===== src/rtl/solver_readout.sv =====
// solver_readout: scans every solver result RAM through the shared read port
// (solver-major, address-minor), colour-maps each signed byte to RGB332 and
// streams the pixels out over valid/ready. A 2-entry output FIFO plus a
// one-read-in-flight credit absorbs RAM latency and sink backpressure.
module solver_readout #(
    parameter int NUM_SOLVERS      = 1,
    parameter int WORDS_PER_SOLVER = 1024
) (
    input  logic              clock,
    input  logic              reset,
    input  logic              start,
    output logic [5:0]        rd_solver_id,
    output logic [9:0]        rd_addr,
    output logic              rd_en,
    input  logic signed [7:0] rd_data_in,
    output logic              pix_valid,
    input  logic              pix_ready,
    output logic [7:0]        pix_data,
    output logic              pix_last,
    output logic              busy,
    output logic              done
);

    localparam logic [5:0] ID_LAST   = 6'(NUM_SOLVERS - 1);
    localparam logic [9:0] ADDR_LAST = 10'(WORDS_PER_SOLVER - 1);

    typedef enum logic [1:0] {IDLE, READ, DRAIN, DONE} state_t;

    state_t          state_q, state_d;
    logic [5:0]      id_q, id_d;
    logic [9:0]      addr_q, addr_d;
    logic            inflight_q, inflight_d;
    logic            inflight_last_q, inflight_last_d;
    logic [1:0][8:0] fifo_q, fifo_d;     // entry = {colour, last}
    logic            wptr_q, wptr_d;
    logic            rptr_q, rptr_d;
    logic [1:0]      occ_q, occ_d;

    logic            push, pop, final_addr, credit_ok;
    logic [1:0]      occ_after_pop;

    // Negative values are points inside the set and render black.
    function automatic logic [7:0] colour_map(input logic [7:0] v);
        if (v[7]) return 8'h00;
        return {v[2:0], v[5:3], v[6], v[0]};
    endfunction

    // Handshake, credit and read-issue decode. A pop in the same cycle frees
    // a slot, which is what keeps one pixel per cycle with ready held high.
    always_comb begin
        pix_valid     = (occ_q != 2'd0);
        pix_data      = fifo_q[rptr_q][8:1];
        pix_last      = fifo_q[rptr_q][0];
        pop           = pix_valid && pix_ready;
        push          = inflight_q;
        occ_after_pop = occ_q - {1'b0, pop};
        credit_ok     = (occ_after_pop + {1'b0, inflight_q}) < 2'd2;
        final_addr    = (id_q == ID_LAST) && (addr_q == ADDR_LAST);
        rd_en         = (state_q == READ) && credit_ok;
        rd_solver_id  = id_q;
        rd_addr       = addr_q;
        busy          = (state_q != IDLE);
        done          = (state_q == DONE);
    end

    // Read address walk and in-flight tracking.
    always_comb begin
        id_d            = id_q;
        addr_d          = addr_q;
        inflight_d      = rd_en;
        inflight_last_d = rd_en && final_addr;
        if (state_q == IDLE && start) begin
            id_d   = '0;
            addr_d = '0;
        end else if (rd_en) begin
            if (addr_q == ADDR_LAST) begin
                addr_d = '0;
                id_d   = id_q + 6'd1;
            end else begin
                addr_d = addr_q + 10'd1;
            end
        end
    end

    // Output FIFO: returning read data is always captured, stall or not.
    always_comb begin
        fifo_d = fifo_q;
        if (push) fifo_d[wptr_q] = {colour_map(rd_data_in), inflight_last_q};
        wptr_d = wptr_q ^ push;
        rptr_d = rptr_q ^ pop;
        occ_d  = occ_q + {1'b0, push} - {1'b0, pop};
    end

    // Frame sequencing.
    always_comb begin
        state_d = state_q;
        case (state_q)
            IDLE:    if (start) state_d = READ;
            READ:    if (rd_en && final_addr) state_d = DRAIN;
            DRAIN:   if (occ_d == 2'd0 && !inflight_q) state_d = DONE;
            DONE:    state_d = IDLE;
            default: state_d = IDLE;
        endcase
    end

    // State registers with synchronous reset; reset drops buffered and in-flight data.
    always_ff @(posedge clock) begin
        if (reset) begin
            state_q         <= IDLE;
            id_q            <= '0;
            addr_q          <= '0;
            inflight_q      <= 1'b0;
            inflight_last_q <= 1'b0;
            fifo_q          <= '0;
            wptr_q          <= 1'b0;
            rptr_q          <= 1'b0;
            occ_q           <= '0;
        end else begin
            state_q         <= state_d;
            id_q            <= id_d;
            addr_q          <= addr_d;
            inflight_q      <= inflight_d;
            inflight_last_q <= inflight_last_d;
            fifo_q          <= fifo_d;
            wptr_q          <= wptr_d;
            rptr_q          <= rptr_d;
            occ_q           <= occ_d;
        end
    end

endmodule

===== config.mk =====
export PLATFORM = ihp-sg13g2
export DESIGN_NAME = solver_readout
export DESIGN_NICKNAME = d
export VERILOG_FILES = /design/src/rtl/solver_readout.sv
export SDC_FILE = /design/constraint.sdc
export NUM_CORES = 1
export LEC_CHECK = 0
export ABC_AREA = 1
export BUFFER_PORTS_ARGS = -buffer_cell sg13g2_buf_2
export CAP_MARGIN = 20
export CORE_ASPECT_RATIO = 2
export CORE_MARGIN = 24
export CORE_UTILIZATION = 30
export DETAILED_ROUTE_END_ITERATION = 16
export HOLD_SLACK_MARGIN = 0.03
export PLACE_DENSITY_LB_ADDON = 0.3
export SETUP_SLACK_MARGIN = 0.4
export SLEW_MARGIN = 15
export SYNTH_ARGS = -nofsm -noshare
export SYNTH_HDL_FRONTEND = slang
export SYNTH_SLANG_ARGS = --single-unit

===== constraint.sdc =====
create_clock -name clock -period 1 [get_ports clock]
set_input_delay 0.2 -clock clock [delete_from_list [all_inputs] [get_ports clock]]
set_output_delay 0.2 -clock clock [all_outputs]
set_load 0.02 [all_outputs]

==> run summary <==
The number of CTS-inserted buffers is 9. The layout has 614 filler cells. At the pin with the least slew margin, the transition time is 0.166 ns. The tree is rooted in a buf_8. Synthesis-to-layout area growth: 85.2%. The logs give 0 for the number of antenna violations at the first check in global routing and 1 for the number of warnings printed during yosys synthesis. For this block, the initial DRC count from the detailed router was 89. For the effective utilization at floorplan, the log shows 31.2%. The path with the worst hold slack has its endpoint at fifo_q[16]. The count of input and output buffers is 40. Static timing analysis puts the maximum clock frequency at 721 MHz. The worst setup margin is -0.386 ns, and the critical path arrival is 1.43 ns. The area of all sequential standard cells is 2000 um^2. Sequential power share: 57.8%. Length in cells of the worst reg-to-reg path: 17. In the layout the commonest cells are buf_1, buf_8, tiehi. Summing all multi-input logic gate instances after layout gives 1650 um^2. The analysis attributes to cell leakage a power of 388 nW. The final net count came out at 426.

OpenSTA, run right after detailed placement, puts the worst setup slack at -0.197 ns. The total net switching power is 646 uW. Headroom to the max-slew limit came out at 93.4%.

The buffer levels on the longest clock path is 2. The first TritonRoute pass finished after 4 iterations. For the max-fanout violation count, the log shows 0.

The tools report the worst-case hold slack as 0.225 ns. TritonCTS built the clock tree. The combinational share of power was 11.8%.

Pin placement for this block handled 41 I/O pins. The run gives 9 as the maximum number of pins on one net before global-route repair. The logs give 53.1% for the proportion of synthesized chip area in sequential cells and 0 for the total of max-cap violations. For this run the aggregate overflow at the end of global routing stands at 0. Routed length per placed instance: 22.2 um. The worst register-to-register path begins at occ_q[0]. STA classifies the critical path endpoint as a register. Across the placement rows, the number of tap cells is 0. In this run, post-CTS hold repair placed 0 buffers. Of all nets on the critical path, the largest fanout is 3. The tools report the origin of the worst min-delay path as rd_data_in[1].

In this run, synthesis produced a sequential element count of 40. The number of DRC violations after detailed routing was 0; the setup clock skew after layout was 0.00288 ns. The height of the chip came out at 205 um.

A synthesized cell averages 15.6 um^2. After detailed routing, the total wire length is 9.29 mm. Net switching is 16.7% of the power. Of the available clock period, the critical path in the final layout requires 139%.

Summing every instance area after synthesis gives 3690 um^2. The checks that failed: negative setup slack. The clock latency on the worst-skew pair was 0.17 ns.

The final count of hold timing violations is 0. Critical path launch point type: a register. The final-report max-slew violation count is 0, and the routed via count divided by cell count is 4.90.

The critical path is of the reg2reg type. The logs give 11800 um^2 for the placeable core area and 5330 uV for the maximum vdd drop. From left edge to right edge, the die measures 126 um.

The worst hold path passes through 3 cells. The number of global-route vias before repair was 1977; the H-tree depth was 3. Data on the critical path is required at its endpoint by 1.05 ns. The clock period minus worst slack was 1.39 ns; the final standard cell utilization of the core was 57.8%. The logs give 23 for the total setup violations reported at the end of the flow and 4.84% for the total track usage.

Internal power comes to 3.23 mW. The run gives 40 as the placement row count. For the internal reg-to-reg setup slack, the log shows -0.39 ns. The most frequent standard cell in the layout excluding fill and tap cells is buf_1. Detailed placement ended at an HPWL of 6.21 mm. Counting distinct cell types in the post-synthesis netlist gives 26. Final weighted congestion in routability-driven placement: 0.502. In the final layout, the share of cells above drive strength 1 is 45.1%. The run finished, with violations left. For the total vias in the final route, the log shows 2052. The floorplan step defined a die boundary enclosing 25900 um^2.

CTS saw 40 sinks. The first global-routing pass estimated 13.5 mm of wire. In this run the critical register-to-register path is captured at occ_q[0].

The count of nets left with antenna violations once routing finished came out at 0. Clock-pin slew was measured on the worst setup and hold paths at 0.03 ns. Setup repair after global routing could not meet its margin everywhere. Per report_power, the clock group accounts for 30.4% of the total.

The tightest min-delay check is of the in2reg type. In the synthesized netlist, the number of instances is 237. The number of antenna diodes in the final layout is 0. Power spread over the standard cell area amounts to 567 nW/um^2.
[per-layer routing]
| layer | vias to the layer above | routed length [um] | GRT usage (%) |
|---|---|---|---|
| Metal3 | 47 | 3130 | 6.07 |
| Metal2 | 884 | 5860 | 14.1 |
| Metal4 | 2 | 281 | 0.0891 |
| Metal5 | - | 17 | 0 |
| Metal1 | 1119 | - | - |
[stage by stage]
| stage | cell area [um^2] | std cells | total power, mW | TNS [ns] |
|---|---|---|---|---|
| detailed placement | 4760 | 357 | 2.50 | -2.94 |
| finish | 6840 | 419 | 3.88 | -6.16 |
| CTS | 6410 | 406 | 3.83 | -3.89 |
| global placement | 4760 | 357 | 2.50 | -2.58 |
| global route | 6840 | 419 | 4.00 | -8.16 |
| floorplan | 4180 | 276 | 2.43 | 0 |
[sequential cells by signal (all words and copies together) (netlist names)]
name / flops
rd_solver_id: 6
rptr_q: 1
inflight_q: 1
occ_q: 2
wptr_q: 1
state_q: 2
fifo_q: 16
inflight_last_q: 1
rd_addr: 10
[power groups by stage]
stage | combinational (mW) | clock (mW) | sequential (mW)
after floorplan | 0.171 | 0 | 2.26
after global placement | 0.240 | 0 | 2.26
after detailed placement | 0.243 | 0 | 2.26
after CTS | 0.379 | 1.20 | 2.24
after global routing | 0.484 | 1.28 | 2.24
final | 0.456 | 1.18 | 2.24
[worst max path at each step]
stage	cells after the start	slack (ns)	startpoint	to
global placement	12	-0.19	pix_ready	rd_addr[5]
detailed placement	12	-0.20	pix_ready	rd_addr[5]
finish	17	-0.39	occ_q[0]	occ_q[0]
floorplan	7	0.01	rd_addr[6]	rd_solver_id[0]
global route	17	-0.47	occ_q[0]	occ_q[0]
CTS	17	-0.25	occ_q[0]	occ_q[0]
[worst max-delay path: stages, from the launching register on]
cell and delay, ns:
dfrbpq_2 0.21, inv_4 0.03, nand3_1 0.05, nand2_2 0.07
nand2_2 0.04, buf_1 0.07, buf_1 0.07, buf_1 0.06
buf_1 0.06, buf_1 0.07, buf_2 0.08, buf_1 0.07
buf_1 0.07, buf_2 0.08, buf_2 0.07, buf_1 0.08
inv_2 0.03, nor3_2 0.06
[logic make-up (layout without fill, tap and decap cells)]
kind of cell | Yosys count | after routing | synth area share [%]
flops | 40 | 40 | 53.1
xor+xnor | 7 | 7 | 2.75
simple gates | 93 | 93 | 21.3
mux | 5 | 5 | 2.46
compound gates | 50 | 50 | 12.3
other cells | 1 | 40 | 0.197
buf+inv | 41 | 184 | 7.91
[cell type report]
class	count	area share [%]
timing repair buffer	136	35.1
tie	40	4.25
sequential	40	29.2
inverter	32	3.45
multi-input combinational	155	24.2
clock buffer	16	3.85
[synth_stat cells (all sizes together)]
master / number / area share [%]
and2: 2 / 0.49
nor2: 22 / 4.4
inv: 32 / 5.5
o21ai: 20 / 4.9
nor2b: 8 / 2.1
nand2: 35 / 7.3
nand3: 11 / 2.7
dfrbpq: 40 / 53
mux2: 5 / 2.5
nor4: 2 / 0.59
buf: 9 / 2.5
xnor2: 4 / 1.6
xor2: 3 / 1.2
a21oi: 30 / 7.4
nor3: 13 / 3.8
tiehi: 1 / 0.20
[timing repair]
action / 4_1_cts / 5_1_grt
gates resized for setup: 115 / 43
endpoints found under the setup margin: 68 / 69
pin swaps: 9 / 18
setup buffers: 33 / 13
Note: power is estimated with default switching activity, not from simulation.
